[src/rtl/instr_loader_pkg.sv]
// Shared definitions for the instruction loader: FSM states and frame layout.
package instr_loader_pkg;

  typedef enum logic [2:0] {
    S_IDLE   = 3'd0,
    S_LEN_HI = 3'd1,
    S_LEN_LO = 3'd2,
    S_DATA   = 3'd3,
    S_CHECK  = 3'd4,
    S_DONE   = 3'd5,
    S_ERROR  = 3'd6
  } state_e;

  localparam int unsigned LEN_BYTES = 2;
  localparam int unsigned CHK_BYTES = 1;

  // Total bytes on the wire for a frame carrying len payload bytes.
  function automatic int unsigned frame_bytes(input logic [15:0] len);
    return LEN_BYTES + 32'(len) + CHK_BYTES;
  endfunction

endpackage

[src/rtl/byte_sum8.sv]
// 8-bit modular byte accumulator with synchronous clear and enable.
module byte_sum8 (
  input  logic       clk,
  input  logic       rst,
  input  logic       clr,
  input  logic       en,
  input  logic [7:0] din,
  output logic [7:0] sum
);

  logic [7:0] sum_q;

  always_ff @(posedge clk or posedge rst) begin
    if (rst) begin
      sum_q <= '0;
    end else if (clr) begin
      sum_q <= '0;
    end else if (en) begin
      sum_q <= sum_q + din;
    end
  end

  assign sum = sum_q;

endmodule

[src/rtl/instr_loader.sv]
// Framed byte-stream loader (16-bit length, payload, checksum) driving the
// instruction memory byte write port; holds the CPU until a clean load.
module instr_loader
  import instr_loader_pkg::*;
#(
  parameter int unsigned MEM_BYTES = 65536,
  parameter int unsigned BASE_ADDR = 0
) (
  input  logic        clk,
  input  logic        reset,
  input  logic        start,
  input  logic [7:0]  in_data,
  input  logic        in_valid,
  output logic        in_ready,
  output logic        mem_we,
  output logic [31:0] mem_addr,
  output logic [7:0]  mem_wdata,
  output logic        busy,
  output logic        load_done,
  output logic        load_error,
  output logic        cpu_hold
);

  localparam logic [31:0] LEN_LIMIT = 32'(MEM_BYTES - BASE_ADDR);
  localparam logic [31:0] BASE      = 32'(BASE_ADDR);

  state_e      state_q;
  logic [15:0] len_q;
  logic [15:0] idx_q;
  logic        in_ready_q, mem_we_q, busy_q, done_q, error_q, hold_q;
  logic [31:0] addr_q;
  logic [7:0]  wdata_q;

  logic        xfer, armable, sum_clr, sum_en;
  logic [15:0] len_d;
  logic [7:0]  sum;

  assign xfer    = in_valid && in_ready_q;
  assign armable = (state_q == S_IDLE) || (state_q == S_DONE) || (state_q == S_ERROR);
  assign sum_clr = start && armable;
  assign sum_en  = xfer && (state_q == S_DATA);
  assign len_d   = {len_q[15:8], in_data};

  byte_sum8 u_sum (
    .clk (clk),
    .rst (reset),
    .clr (sum_clr),
    .en  (sum_en),
    .din (in_data),
    .sum (sum)
  );

  always_ff @(posedge clk or posedge reset) begin
    if (reset) begin
      state_q    <= S_IDLE;
      len_q      <= '0;
      idx_q      <= '0;
      in_ready_q <= 1'b0;
      mem_we_q   <= 1'b0;
      addr_q     <= '0;
      wdata_q    <= '0;
      busy_q     <= 1'b0;
      done_q     <= 1'b0;
      error_q    <= 1'b0;
      hold_q     <= 1'b1;
    end else begin
      mem_we_q <= 1'b0;
      case (state_q)
        S_IDLE, S_DONE, S_ERROR: begin
          if (start) begin
            state_q    <= S_LEN_HI;
            idx_q      <= '0;
            in_ready_q <= 1'b1;
            busy_q     <= 1'b1;
            done_q     <= 1'b0;
            error_q    <= 1'b0;
            hold_q     <= 1'b1;
          end
        end
        S_LEN_HI: begin
          if (xfer) begin
            len_q[15:8] <= in_data;
            state_q     <= S_LEN_LO;
          end
        end
        S_LEN_LO: begin
          if (xfer) begin
            len_q <= len_d;
            if ({16'h0, len_d} > LEN_LIMIT) begin
              state_q    <= S_ERROR;
              in_ready_q <= 1'b0;
              busy_q     <= 1'b0;
              error_q    <= 1'b1;
            end else if (len_d == 16'h0) begin
              state_q <= S_CHECK;
            end else begin
              state_q <= S_DATA;
            end
          end
        end
        S_DATA: begin
          if (xfer) begin
            mem_we_q <= 1'b1;
            addr_q   <= BASE + {16'h0, idx_q};
            wdata_q  <= in_data;
            idx_q    <= idx_q + 16'd1;
            if (idx_q == len_q - 16'd1) begin
              state_q <= S_CHECK;
            end
          end
        end
        S_CHECK: begin
          if (xfer) begin
            in_ready_q <= 1'b0;
            busy_q     <= 1'b0;
            if (in_data == sum) begin
              state_q <= S_DONE;
              done_q  <= 1'b1;
              hold_q  <= 1'b0;
            end else begin
              state_q <= S_ERROR;
              error_q <= 1'b1;
            end
          end
        end
        default: begin
          state_q    <= S_IDLE;
          in_ready_q <= 1'b0;
          busy_q     <= 1'b0;
          hold_q     <= 1'b1;
        end
      endcase
    end
  end

  assign in_ready   = in_ready_q;
  assign mem_we     = mem_we_q;
  assign mem_addr   = addr_q;
  assign mem_wdata  = wdata_q;
  assign busy       = busy_q;
  assign load_done  = done_q;
  assign load_error = error_q;
  assign cpu_hold   = hold_q;

endmodule

[config.mk]
export PLATFORM = asap7
export DESIGN_NAME = instr_loader
export DESIGN_NICKNAME = d
export VERILOG_FILES = /design/src/rtl/instr_loader_pkg.sv /design/src/rtl/byte_sum8.sv /design/src/rtl/instr_loader.sv
export SDC_FILE = /design/constraint.sdc
export NUM_CORES = 1
export LEC_CHECK = 0
export ABC_AREA = 1
export BUFFER_PORTS_ARGS = -buffer_cell BUFx2_ASAP7_75t_R
export CORE_MARGIN = 1
export CORE_UTILIZATION = 60
export CORNER = WC
export DETAILED_ROUTE_END_ITERATION = 6
export GPL_TIMING_DRIVEN = 1
export PLACE_DENSITY = 0.88
export SYNTH_ARGS = -nofsm -noshare
export SYNTH_HDL_FRONTEND = slang
export SYNTH_SLANG_ARGS = --single-unit
export TNS_END_PERCENT = 100
[constraint.sdc]
# times in ps, capacitances in fF
create_clock -name clk -period 735 [get_ports clk]
set_clock_uncertainty 15 [all_clocks]
set_input_delay 110.25 -clock clk [delete_from_list [all_inputs] [get_ports clk]]
set_output_delay 110.25 -clock clk [all_outputs]
set_load 0.5 [all_outputs]
==> qor.log, run 1 <==
[cts] H-tree levels 3
[setup_path] reg-to-reg critical path endpoint idx_q[6]
[detailed_routing] post-DR vias/cell 6.417
[cts] TritonCTS Buffers 9
[grt] global-route wire length before repair 2.051 mm
[cts] post-CTS repair timing setup buffer count 0
[setup_path] Data required, critical path 784 ps
[setup_path] crit end category flop
[detailed_routing] final antenna-violating net count 0
[place] detailed placement HPWL 1.011 mm
[outcome] outcome finished clean
[sta] setup total negative slack 0 ps
[final_layout] synthesis-to-layout area growth 12.52%
[worst_hold_path] path class of the lowest-slack min-delay path input port to flop
[detailed_routing] total number of vias 4569
[floorplanning] # IOs 58
[setup_path] reg2reg path depth 10
[logic_synthesis] Avg Inst Size Synth 0.1306 um2
[logic_synthesis] fraction of the yosys area taken by sequential cells 39.80%
[final_layout] Sequential Area 27.29 um2
[cts] clock sink count 72
[floorplanning] cell row count 39
[cts] root cell of the clock tree BUFx4
[worst_hold_path] Min-Delay Startpoint in_data[6]
[sta] setup repair after global routing missed its margin no
[final_layout] most common cell after layout, fill and taps aside INVx1
[cts] later-pin clock latency in the skew report 92 ps
[floorplanning] area of the die 161.0 um2
[sta] top achievable clock speed 1.606 GHz
[floorplanning] die outline width 12.69 um
[floorplanning] height of the die 12.69 um
[logic_synthesis] Warnings, synthesis 1
[setup_path] launch instance of the worst register-to-register path state_q[1]
[sta] Final Slew Violations 0
[setup_path] slack of the worst reg-to-reg path 112 ps
[setup_path] critical path arrival 672 ps
[worst_hold_path] hold-critical path depth 2
[floorplanning] area of the placeable core 112.0 um2
[cts] clock-pin slew on the worst setup and hold paths 37 ps
[pwr] power density relative to cell area 2057 nW/um2
[sta] Tightest Pin Transition 235.7 ps
[cts] post-cts resize count 0
[detailed_routing] length of the first detailed-routing pass in iterations 4
[sta] Finish-stage setup viols 0
[final_layout] Final #Nets 645
[job] Max-cap violations 0
[final_layout] multi-input gate area in the final layout 34.06 um2
[logic_synthesis] number of synthesized register bits 72
[final_layout] highest-count cells in the layout ignoring fill and taps 96 x INVx1, 72 x DFFASRHQNx1, 72 x TIEHIx1
[setup_path] WS Path Type flop to flop
[detailed_routing] routed len/inst 1.768 um
[place] count of buffers inserted at the top-level ports 41
[grt] number of global-route vias before repair 4347
[setup_path] CP Launch Type flop
[grt] pin count of the biggest net entering global routing 49
[logic_synthesis] distinct cell type count of the synthesized netlist 33
[final_layout] number of diodes added for antenna fixing 0
[setup_path] critical path peak fanout 14
[sta] worst max-slew margin expressed relative to the limit 26.33%
[final_layout] fraction of final layout cells sized beyond drive strength 1 21.14%
[detailed_routing] DRC viols 0
[pwr] overall power of the completed layout 0.1587 mW
[floorplanning] initial core utilization 61.21%
[worst_hold_path] endpoint of the worst hold path mem_wdata[6]
[place] final estimated routing congestion in global placement 0.5895
[detailed_routing] Iteration-0 DRC Markers 76
[logic_synthesis] gate count of the mapped netlist 525
[sta] post-route fraction of the period consumed by the critical path 84.73%
[pwr] Lkg Pwr 749.2 nW
[sta] final hold viol count 0
[grt] overall global routing resource usage 9.784%
[sta] final critical path time including I/O delays and setup 622.7 ps
[cts] TritonCTS clock tree built
[logic_synthesis] Post-Synthesis Cell Area 68.57 um2
[cts] Max Buffers Root-to-Sink 2
[detailed_routing] overall routed net length 1.259 mm
[final_layout] count of filler cells inserted in the layout 525
[cts] hold-fix buffer count after cts 0
[grt] overflow left after global routing 0
[pwr] peak ir drop on the vdd network 1.420 mV
flip-flops by register name (all words and copies together) (netlist names):
register and count:
load_error 1, busy 1, mem_wdata 8, idx_q 16, mem_we 1, mem_addr 16, len_q 16, u_sum.sum 8
state_q 3, load_done 1, cpu_hold 1
final cells by class:
cell class,instances,area share [%]
Clock buffer,12,1.814
Clock inverter,4,0.7937
Inverter,101,5.839
Multi-Input combinational cell,314,44.14
Sequential cell,72,35.37
Tap cell,78,2.948
Tie cell,88,4.989
Timing Repair Buffer,43,4.101
where the power goes:
group	switching [mW]	total, mW	internal [mW]	leakage [nW]
clock	0.0348	0.0647	0.0299	31.1
combinational	0.0126	0.0225	0.00937	544
sequential	0.00257	0.0715	0.0688	174
total	0.0499	0.159	0.108	749
cell usage after synthesis, drive strengths merged:
cell type	n	area, um2
OAI21	20	2.333
TIELO	1	0.04374
AND4	5	0.5103
AND2	12	1.050
OR3	8	0.6998
OAI22	5	0.7290
TIEHI	1	0.04374
AO21	43	3.762
AOI21	16	1.866
NAND2	46	4.491
AND3	14	1.589
OA211	1	0.1166
AOI211	1	0.1750
NOR2	71	6.444
XOR2	16	2.566
BUF	36	2.654
NAND3	9	1.443
OR4	3	0.3062
DFFASRHQN	72	27.29
OR2	1	0.08748
AO32	5	0.5832
FA	4	0.8165
AND5	2	0.2333
OA21	15	1.531
NOR3	8	1.283
XNOR2	9	1.443
INV	101	4.476
critical path: stages, from the launching register on:
cell	delay (ps)
DFFASRHQNx1	131
AND2x2	58
NOR2x1	25
NOR2x2	23
OA21x2	40
NAND2x2	62
NAND2x2	72
AND3x4	66
NAND2x2	22
OR2x2	36
AND3x2	38
worst max path at each step:
stage            startpoint      endpoint  slack (ps)  cells past startpoint
2_1_floorplan  u_sum.sum[0]  u_sum.sum[6]         153                     12
3_3_place_gp     in_data[1]  u_sum.sum[6]         136                     11
3_5_place_dp     in_data[1]  u_sum.sum[6]         121                     11
4_1_cts          state_q[2]      idx_q[6]         120                     10
5_1_grt          state_q[1]      idx_q[6]          99                     10
6_report         state_q[1]      idx_q[6]         112                     10
per-stage QoR:
stage	cell area [um2]	util [%]	cells	hold WS (ps)	worst slack, ps
final	77.16	68.88	712	37.00	112.3
after global routing	77.16	68.88	712	33.77	99.28
after CTS	77.16	68.88	712	36.43	120.3
after detailed placement	75.15	67.08	696	68.91	121.3
after global placement	75.15	67.08	696	67.31	135.8
after floorplan	72.33	-	611	64.03	153.4
cells by family (layout without fill, tap and decap cells):
group / Yosys count / after routing / synth area share [%]
flip-flops: 72 / 72 / 39.80
adder cells (fa/ha/maj): 4 / 4 / 1.191
AND/OR/NAND/NOR: 179 / 179 / 26.45
buffers and inverters: 137 / 160 / 10.40
other: 2 / 88 / 0.1276
AO/OA/AOI/OAI: 106 / 106 / 16.18
XOR/XNOR: 25 / 25 / 5.847
layer usage:
layer  track usage, %  routed length [um]  vias up
M7                  0                   0        -
M6                  0                   0        0
M5              2.535                  36        0
M4              2.896                 147       50
M3              20.72                 655      303
M2              21.56                 419     2481
M1                  -                   -     1735
Note: power is estimated with default switching activity, not from simulation.
==> run 2: changes to the inputs <==
==> constraint.sdc (replaced) <==
# times in ps, capacitances in fF
create_clock -name clk -period 590 [get_ports clk]
set_clock_uncertainty 15 [all_clocks]
set_input_delay 88.5 -clock clk [delete_from_list [all_inputs] [get_ports clk]]
set_output_delay 88.5 -clock clk [all_outputs]
set_load 0.5 [all_outputs]
==> run 2 against run 1 <==
Maximum frequency is 11% higher. Sequential cell count stayed put. Final cell count rose by 0.98%. Worst setup slack got worse by 81 ps.
==> qor.log, run 2 (synthesized netlist as in run 1, its figures left out) <==
[outcome] outcome finished clean
[floorplanning] cell row count 39
[detailed_routing] highest metal layer used by the detailed router M5
[sta] Min Hold Slack 17.12 ps
[detailed_routing] Iteration-0 DRC Markers 110
[cts] TritonCTS clock tree built
[detailed_routing] final antenna-violating net count 0
[final_layout] fraction of final layout cells sized beyond drive strength 1 22.00%
[final_layout] post-route cell area 77.55 um2
[sta] setup total negative slack 0 ps
[cts] H-tree levels 3
[pwr] power density relative to cell area 2557 nW/um2
[grt] overflow left after global routing 0
[detailed_routing] total number of vias 4654
[cts] clock sink count 72
[setup_path] slack of the worst reg-to-reg path 31 ps
[final_layout] number of diodes added for antenna fixing 0
[final_layout] Final #Nets 653
[setup_path] Data required, critical path 637 ps
[sta] final critical path time including I/O delays and setup 558.8 ps
[pwr] peak ir drop on the vdd network 1.818 mV
[floorplanning] area of the die 161.0 um2
[final_layout] highest-count cells in the layout ignoring fill and taps 96 x INVx1, 72 x DFFASRHQNx1, 72 x TIEHIx1
[detailed_routing] post-DR vias/cell 6.473
[cts] Max Buffers Root-to-Sink 2
[setup_path] family with the most delay on the worst path adder cells
[sta] Final Slew Violations 0
[final_layout] count of filler cells inserted in the layout 567
[setup_path] Worst path slowest cell DFFASRHQNx1
[sta] worst max-slew margin expressed relative to the limit 21.87%
[detailed_routing] wire length the detailed router placed on M2 423 um
[place] Cell Area, Placed 75.64 um2
[floorplanning] initial core utilization 61.21%
[cts] TritonCTS Buffers 9
[setup_path] WP buf/inv 3
[setup_path] crit end category flop
[sta] setup repair after global routing missed its margin no
[setup_path] WS Path Type flop to flop
[pwr] Lkg Pwr 762.9 nW
[grt] number of global-route vias before repair 4416
[sta] post-route fraction of the period consumed by the critical path 94.71%
[cts] clock-pin slew on the worst setup and hold paths 34 ps
[cts] post-CTS repair timing setup buffer count 0
[floorplanning] # IOs 58
[sta] Tightest Pin Transition 250.0 ps
[cts] post-cts resize count 0
[place] count of buffers inserted at the top-level ports 41
[cts] root cell of the clock tree BUFx4
[final_layout] most common cell after layout, fill and taps aside INVx1
[sta] top achievable clock speed 1.790 GHz
[detailed_routing] routed len/inst 1.769 um
[place] final estimated routing congestion in global placement 0.5938
[floorplanning] die outline width 12.69 um
[detailed_routing] length of routed M4 wiring 128 um
[place] cell count after placement 703
[setup_path] critical path arrival 605 ps
[detailed_routing] M3 wirelength from detailed routing 689 um
[detailed_routing] DRC viols 0
[cts] hold-fix buffer count after cts 0
[floorplanning] height of the die 12.69 um
[worst_hold_path] path class of the lowest-slack min-delay path input port to flop
[sta] Finish-stage setup viols 0
[grt] pin count of the biggest net entering global routing 49
[setup_path] critical path cell sequence INVx1 > NAND2x1 > FAx1 > INVx1 > OR3x1 > OA211x2 > FAx1 > INVx1 > FAx1 > XNOR2x2 > OAI22x1
[floorplanning] area of the placeable core 112.0 um2
[job] Max-cap violations 0
[place] detailed placement HPWL 995.6 um
[detailed_routing] length of the first detailed-routing pass in iterations 4
[detailed_routing] overall routed net length 1.272 mm
[setup_path] critical path's largest stage delay 98 ps
[grt] global-route wire length before repair 2.097 mm
[setup_path] critical path peak fanout 2
[grt] overall global routing resource usage 10.00%
[cts] later-pin clock latency in the skew report 91 ps
[setup_path] CP Launch Type flop
[sta] final hold viol count 0
[final_layout] final instance count without filler cells 719
[final_layout] synthesis-to-layout area growth 13.10%
## run 2: cell types whose count changed in the layout (fill, tap and decap cells not counted)
cell,delta
BUFx2,+9
BUFx8,+2
BUFx3,-1
CKINVDCx5p33,-1
INVx5,-2
## run 2: area by class of cell
type	instances	area (um2)	area share [%]
Clock buffer	14	1.750	2.256
Clock inverter	1	0.08748	0.1128
Inverter	101	4.505	5.809
Multi-Input combinational cell	314	34.06	43.92
Sequential cell	72	27.29	35.19
Tap cell	78	2.274	2.933
Tie cell	88	3.849	4.963
Timing Repair Buffer	51	3.732	4.813
## run 2: per-layer routing
layer | track usage [%] | vias to the layer above
M3 | 21.71 | 303
M1 | - | 1750
M2 | 21.83 | 2554
M4 | 2.552 | 47
M6 | 0 | 0
M7 | 0 | -
M5 | 2.510 | 0
## run 2: final timing paths
kind,start,endpoint,cells past startpoint
setup / recovery,u_sum.sum[0],u_sum.sum[6],11
hold / removal,in_data[6],mem_wdata[6],2
setup reg to reg,u_sum.sum[0],u_sum.sum[6],11
hold reg to reg,load_done,load_done,1
max in group asynchronous,reset,len_q[10],3
min in group asynchronous,reset,mem_addr[1],2
## run 2: power by group
part | switching, mW | internal [mW] | total, mW
sequential | 0.00313 | 0.0858 | 0.0891
clock | 0.0377 | 0.0433 | 0.0810
combinational | 0.0158 | 0.0118 | 0.0282
## run 2: worst reg2reg max path: cells and delay by family (launching register included)
family | cells | stage delay [ps]
adder cells (fa/ha/maj) | 3 | 122
flip-flops | 1 | 98
buffers and inverters | 3 | 84
AO/OA/AOI/OAI | 2 | 75
XOR/XNOR | 1 | 69
AND/OR/NAND/NOR | 2 | 67
## run 2: per-stage QoR
step | total power, mW | util [%] | setup slack [ps]
2_1_floorplan | 0.1144 | - | 8.362
3_3_place_gp | 0.1187 | 67.53 | 25.01
3_5_place_dp | 0.1193 | 67.53 | 14.51
4_1_cts | 0.1989 | 69.17 | 24.40
5_1_grt | 0.2047 | 69.23 | 6.585
6_report | 0.1983 | 69.23 | 31.21
==> run 3: changes to the inputs <==
--- a/config.mk
+++ b/config.mk
@@ -5,14 +5,13 @@
 export SDC_FILE = /design/constraint.sdc
 export NUM_CORES = 1
 export LEC_CHECK = 0
-export ABC_AREA = 1
 export BUFFER_PORTS_ARGS = -buffer_cell BUFx2_ASAP7_75t_R
 export CORE_MARGIN = 1
-export CORE_UTILIZATION = 60
+export CORE_UTILIZATION = 59
 export CORNER = WC
 export DETAILED_ROUTE_END_ITERATION = 6
 export GPL_TIMING_DRIVEN = 1
-export PLACE_DENSITY = 0.88
+export PLACE_DENSITY = 0.87
 export SYNTH_ARGS = -nofsm -noshare
 export SYNTH_HDL_FRONTEND = slang
 export SYNTH_SLANG_ARGS = --single-unit
==> run 3 against run 2 <==
The run now ends with negative setup slack unresolved. Worst setup slack worse by 57 ps. Final cell count shrank 7.5%. Clock power is 7.5% lower. Via count is 7.1% lower. Critical path depth rose by 2. Clock-buffer cell count shrank 1. Non-clock buffer count up 21. Register-to-register slack worse by 57 ps. Routed wire length fell by 10%.
==> qor.log, run 3 <==
[final_layout] final cell utilization of the core 69.48%
[logic_synthesis] Post-Synthesis Cell Area 64.68 um2
[logic_synthesis] primary flip-flop cell chosen by synthesis mapping DFFASRHQNx1
[setup_path] reg2reg path depth 13
[logic_synthesis] Avg Inst Size Synth 0.1415 um2
[place] worst slack at placement -20.93 ps
[setup_path] critical path arrival 674 ps
[detailed_routing] post-DR vias/cell 6.499
[detailed_routing] wire length the detailed router placed on M2 385 um
[pwr] total net switching power 0.05474 mW
[sta] top achievable clock speed 1.624 GHz
[final_layout] highest-count cells in the layout ignoring fill and taps 79 x BUFx2, 72 x DFFASRHQNx1, 72 x TIEHIx1
[place] detailed placement HPWL 867.7 um
[setup_path] WS Path Type flop to flop
[setup_path] launch instance of the worst register-to-register path u_sum.sum[0]
[pwr] Lkg Pwr 807.5 nW
[pwr] clock network fraction of design power 41.7%
[logic_synthesis] top-count cell post-synth DFFASRHQNx1
[cts] Max Buffers Root-to-Sink 2
[cts] TritonCTS Buffers 9
[final_layout] Final #Nets 600
[outcome] violations in the final reports negative setup slack
[pwr] power density relative to cell area 2417 nW/um2
[place] final estimated routing congestion in global placement 0.5820
[worst_hold_path] path class of the lowest-slack min-delay path input port to flop
[setup_path] crit end category flop
[final_layout] final instance count without filler cells 665
[place] cell count after placement 647
[detailed_routing] M3 wirelength from detailed routing 597 um
[floorplanning] cell row count 38
[cts] clock sink count 72
[final_layout] synthesis-to-layout area growth 14.88%
[setup_path] Data required, critical path 648 ps
[detailed_routing] final antenna-violating net count 0
[grt] number of global-route vias before repair 4070
[floorplanning] area of the placeable core 106.9 um2
[setup_path] critical path peak fanout 2
[sta] post-route worst setup slack -25.58 ps
[final_layout] number of diodes added for antenna fixing 0
[logic_synthesis] gate count of the mapped netlist 457
[grt] global-route wire length before repair 1.874 mm
[sta] post-route fraction of the period consumed by the critical path 104.3%
[sta] final critical path time including I/O delays and setup 615.6 ps
[logic_synthesis] number of synthesized register bits 72
[logic_synthesis] fraction of the yosys area taken by sequential cells 42.20%
[final_layout] fraction of final layout cells sized beyond drive strength 1 35.82%
[pwr] Flop pwr share 45.4%
[floorplanning] die outline width 12.47 um
[grt] overall global routing resource usage 9.460%
[detailed_routing] Iteration-0 DRC Markers 68
[pwr] Internal Power 0.1240 mW
[sta] Min Hold Slack 11.10 ps
[final_layout] most common cell after layout, fill and taps aside BUFx2
[logic_synthesis] async set-or-reset flop fraction in the synthesized netlist 100.0%
[grt] pin count of the biggest net entering global routing 50
[detailed_routing] length of routed M4 wiring 115 um
[outcome] outcome complete, but fails checks
[pwr] overall power of the completed layout 0.1796 mW
[floorplanning] # IOs 58
[detailed_routing] length of the first detailed-routing pass in iterations 4
[grt] overflow left after global routing 0
[cts] clock-pin slew on the worst setup and hold paths 56 ps
[cts] H-tree levels 3
[place] Cell Area, Placed 72.48 um2
[place] count of buffers inserted at the top-level ports 41
[logic_synthesis] distinct cell type count of the synthesized netlist 43
[detailed_routing] routed len/inst 1.717 um
[sta] final hold viol count 0
[detailed_routing] overall routed net length 1.142 mm
[floorplanning] initial core utilization 60.49%
[cts] post-cts resize count 0
[sta] Finish-stage setup viols 2
[setup_path] slack of the worst reg-to-reg path -26 ps
[floorplanning] height of the die 12.47 um
[cts] TritonCTS clock tree built
[pwr] Net Sw Frac 30.49%
[sta] Tightest Pin Transition 213.6 ps
[pwr] peak ir drop on the vdd network 1.524 mV
[cts] root cell of the clock tree BUFx2
[cts] later-pin clock latency in the skew report 99 ps
[detailed_routing] total number of vias 4322
[logic_synthesis] top area cells in the synthesized netlist DFFASRHQNx1 42%, OA21x2 7.3%, NAND2x1 7.0%, XNOR2x2 6.0%, INVx1 4.1%
[sta] setup total negative slack -35.38 ps
[detailed_routing] DRC viols 0
[setup_path] CP startpoint u_sum.sum[0]
[sta] worst max-slew margin expressed relative to the limit 33.24%
[floorplanning] area of the die 155.5 um2
[pwr] fraction of power consumed by combinational cells 12.9%
[setup_path] reg-to-reg critical path endpoint u_sum.sum[7]
[job] Max-cap violations 0
[final_layout] count of filler cells inserted in the layout 516
[logic_synthesis] post-synth top area share 42.20%
[sta] Final Slew Violations 0
[setup_path] CP Launch Type flop
[final_layout] post-route cell area 74.30 um2
[setup_path] crit path capture u_sum.sum[7]
[logic_synthesis] Warnings, synthesis 1
[logic_synthesis] top cell types by occurrence after synthesis 72 x DFFASRHQNx1, 60 x INVx1, 52 x NAND2x1
[sta] setup repair after global routing missed its margin yes
[logic_synthesis] largest area contributor in the synthesized netlist DFFASRHQNx1
-- run 3: power groups by stage --
stage	clock [mW]	combinational [mW]	sequential [mW]
final	0.0749	0.0232	0.0815
after global routing	0.0792	0.0246	0.0817
after CTS	0.0753	0.0230	0.0815
after detailed placement	0	0.0227	0.0841
after global placement	0	0.0224	0.0841
after floorplan	0	0.0190	0.0843
-- run 3: layout make-up --
class | count | area [um2] | area share, %
multi-input cells | 280 | 30.90 | 41.58
flip-flops and latches | 72 | 27.29 | 36.73
repair buffers | 72 | 5.307 | 7.143
tie cells | 88 | 3.849 | 5.181
inverters | 61 | 3.062 | 4.121
well taps | 76 | 2.216 | 2.983
clock buffers | 13 | 1.443 | 1.943
clock inverters | 3 | 0.2333 | 0.3140
-- run 3: per-layer routing --
| layer | part of all wire, % | track usage (%) | vias to the layer above |
|---|---|---|---|
| M6 | 0 | 0 | 0 |
| M3 | 52 | 20.35 | 281 |
| M2 | 34 | 20.05 | 2360 |
| M4 | 10 | 2.513 | 49 |
| M7 | 0 | 0 | - |
| M5 | 3.9 | 3.411 | 0 |
| M1 | - | - | 1632 |
-- run 3: what timing repair did --
action | CTS | global route
endpoints found under the hold margin | 22 | 0
setup endpoints to repair | 2 | 2
pin swaps | 3 | 0
hold buffers | 1 | 0
setup buffers | 1 | 0
-- run 3: worst min-delay path by stage --
| stage | startpoint | end | slack, ps | cells past startpoint |
|---|---|---|---|---|
| finish | in_data[5] | len_q[5] | 11 | 2 |
| global route | in_data[5] | len_q[5] | 0.2 | 2 |
| CTS | in_data[5] | len_q[5] | 9 | 2 |
| detailed placement | load_done | load_done | 69 | 1 |
| global placement | load_done | load_done | 68 | 1 |
| floorplan | load_done | load_done | 65 | 1 |
-- run 3: cell families after synthesis --
| kind of cell | after synthesis | share of synthesized area [%] |
|---|---|---|
| buffers and inverters | 103 | 9.896 |
| AOI/OAI and AO/OA | 95 | 16.21 |
| adders and majority gates | 8 | 2.074 |
| and+or+nand+nor | 140 | 20.29 |
| xor gates and xnor gates | 37 | 9.197 |
| other | 2 | 0.1353 |
| DFF | 72 | 42.20 |
-- run 3: worst max-delay path, stage by stage (launching register included) --
cell and delay, ps:
DFFASRHQNx1 104, INVx1 29, NAND2x1 24, FAx1 41, INVx1 26, MAJx2 46
MAJx2 45, FAx1 31, INVx1 29, MAJx2 47, MAJx2 43, XNOR2x2 47
AND3x1 37, AO21x1 25
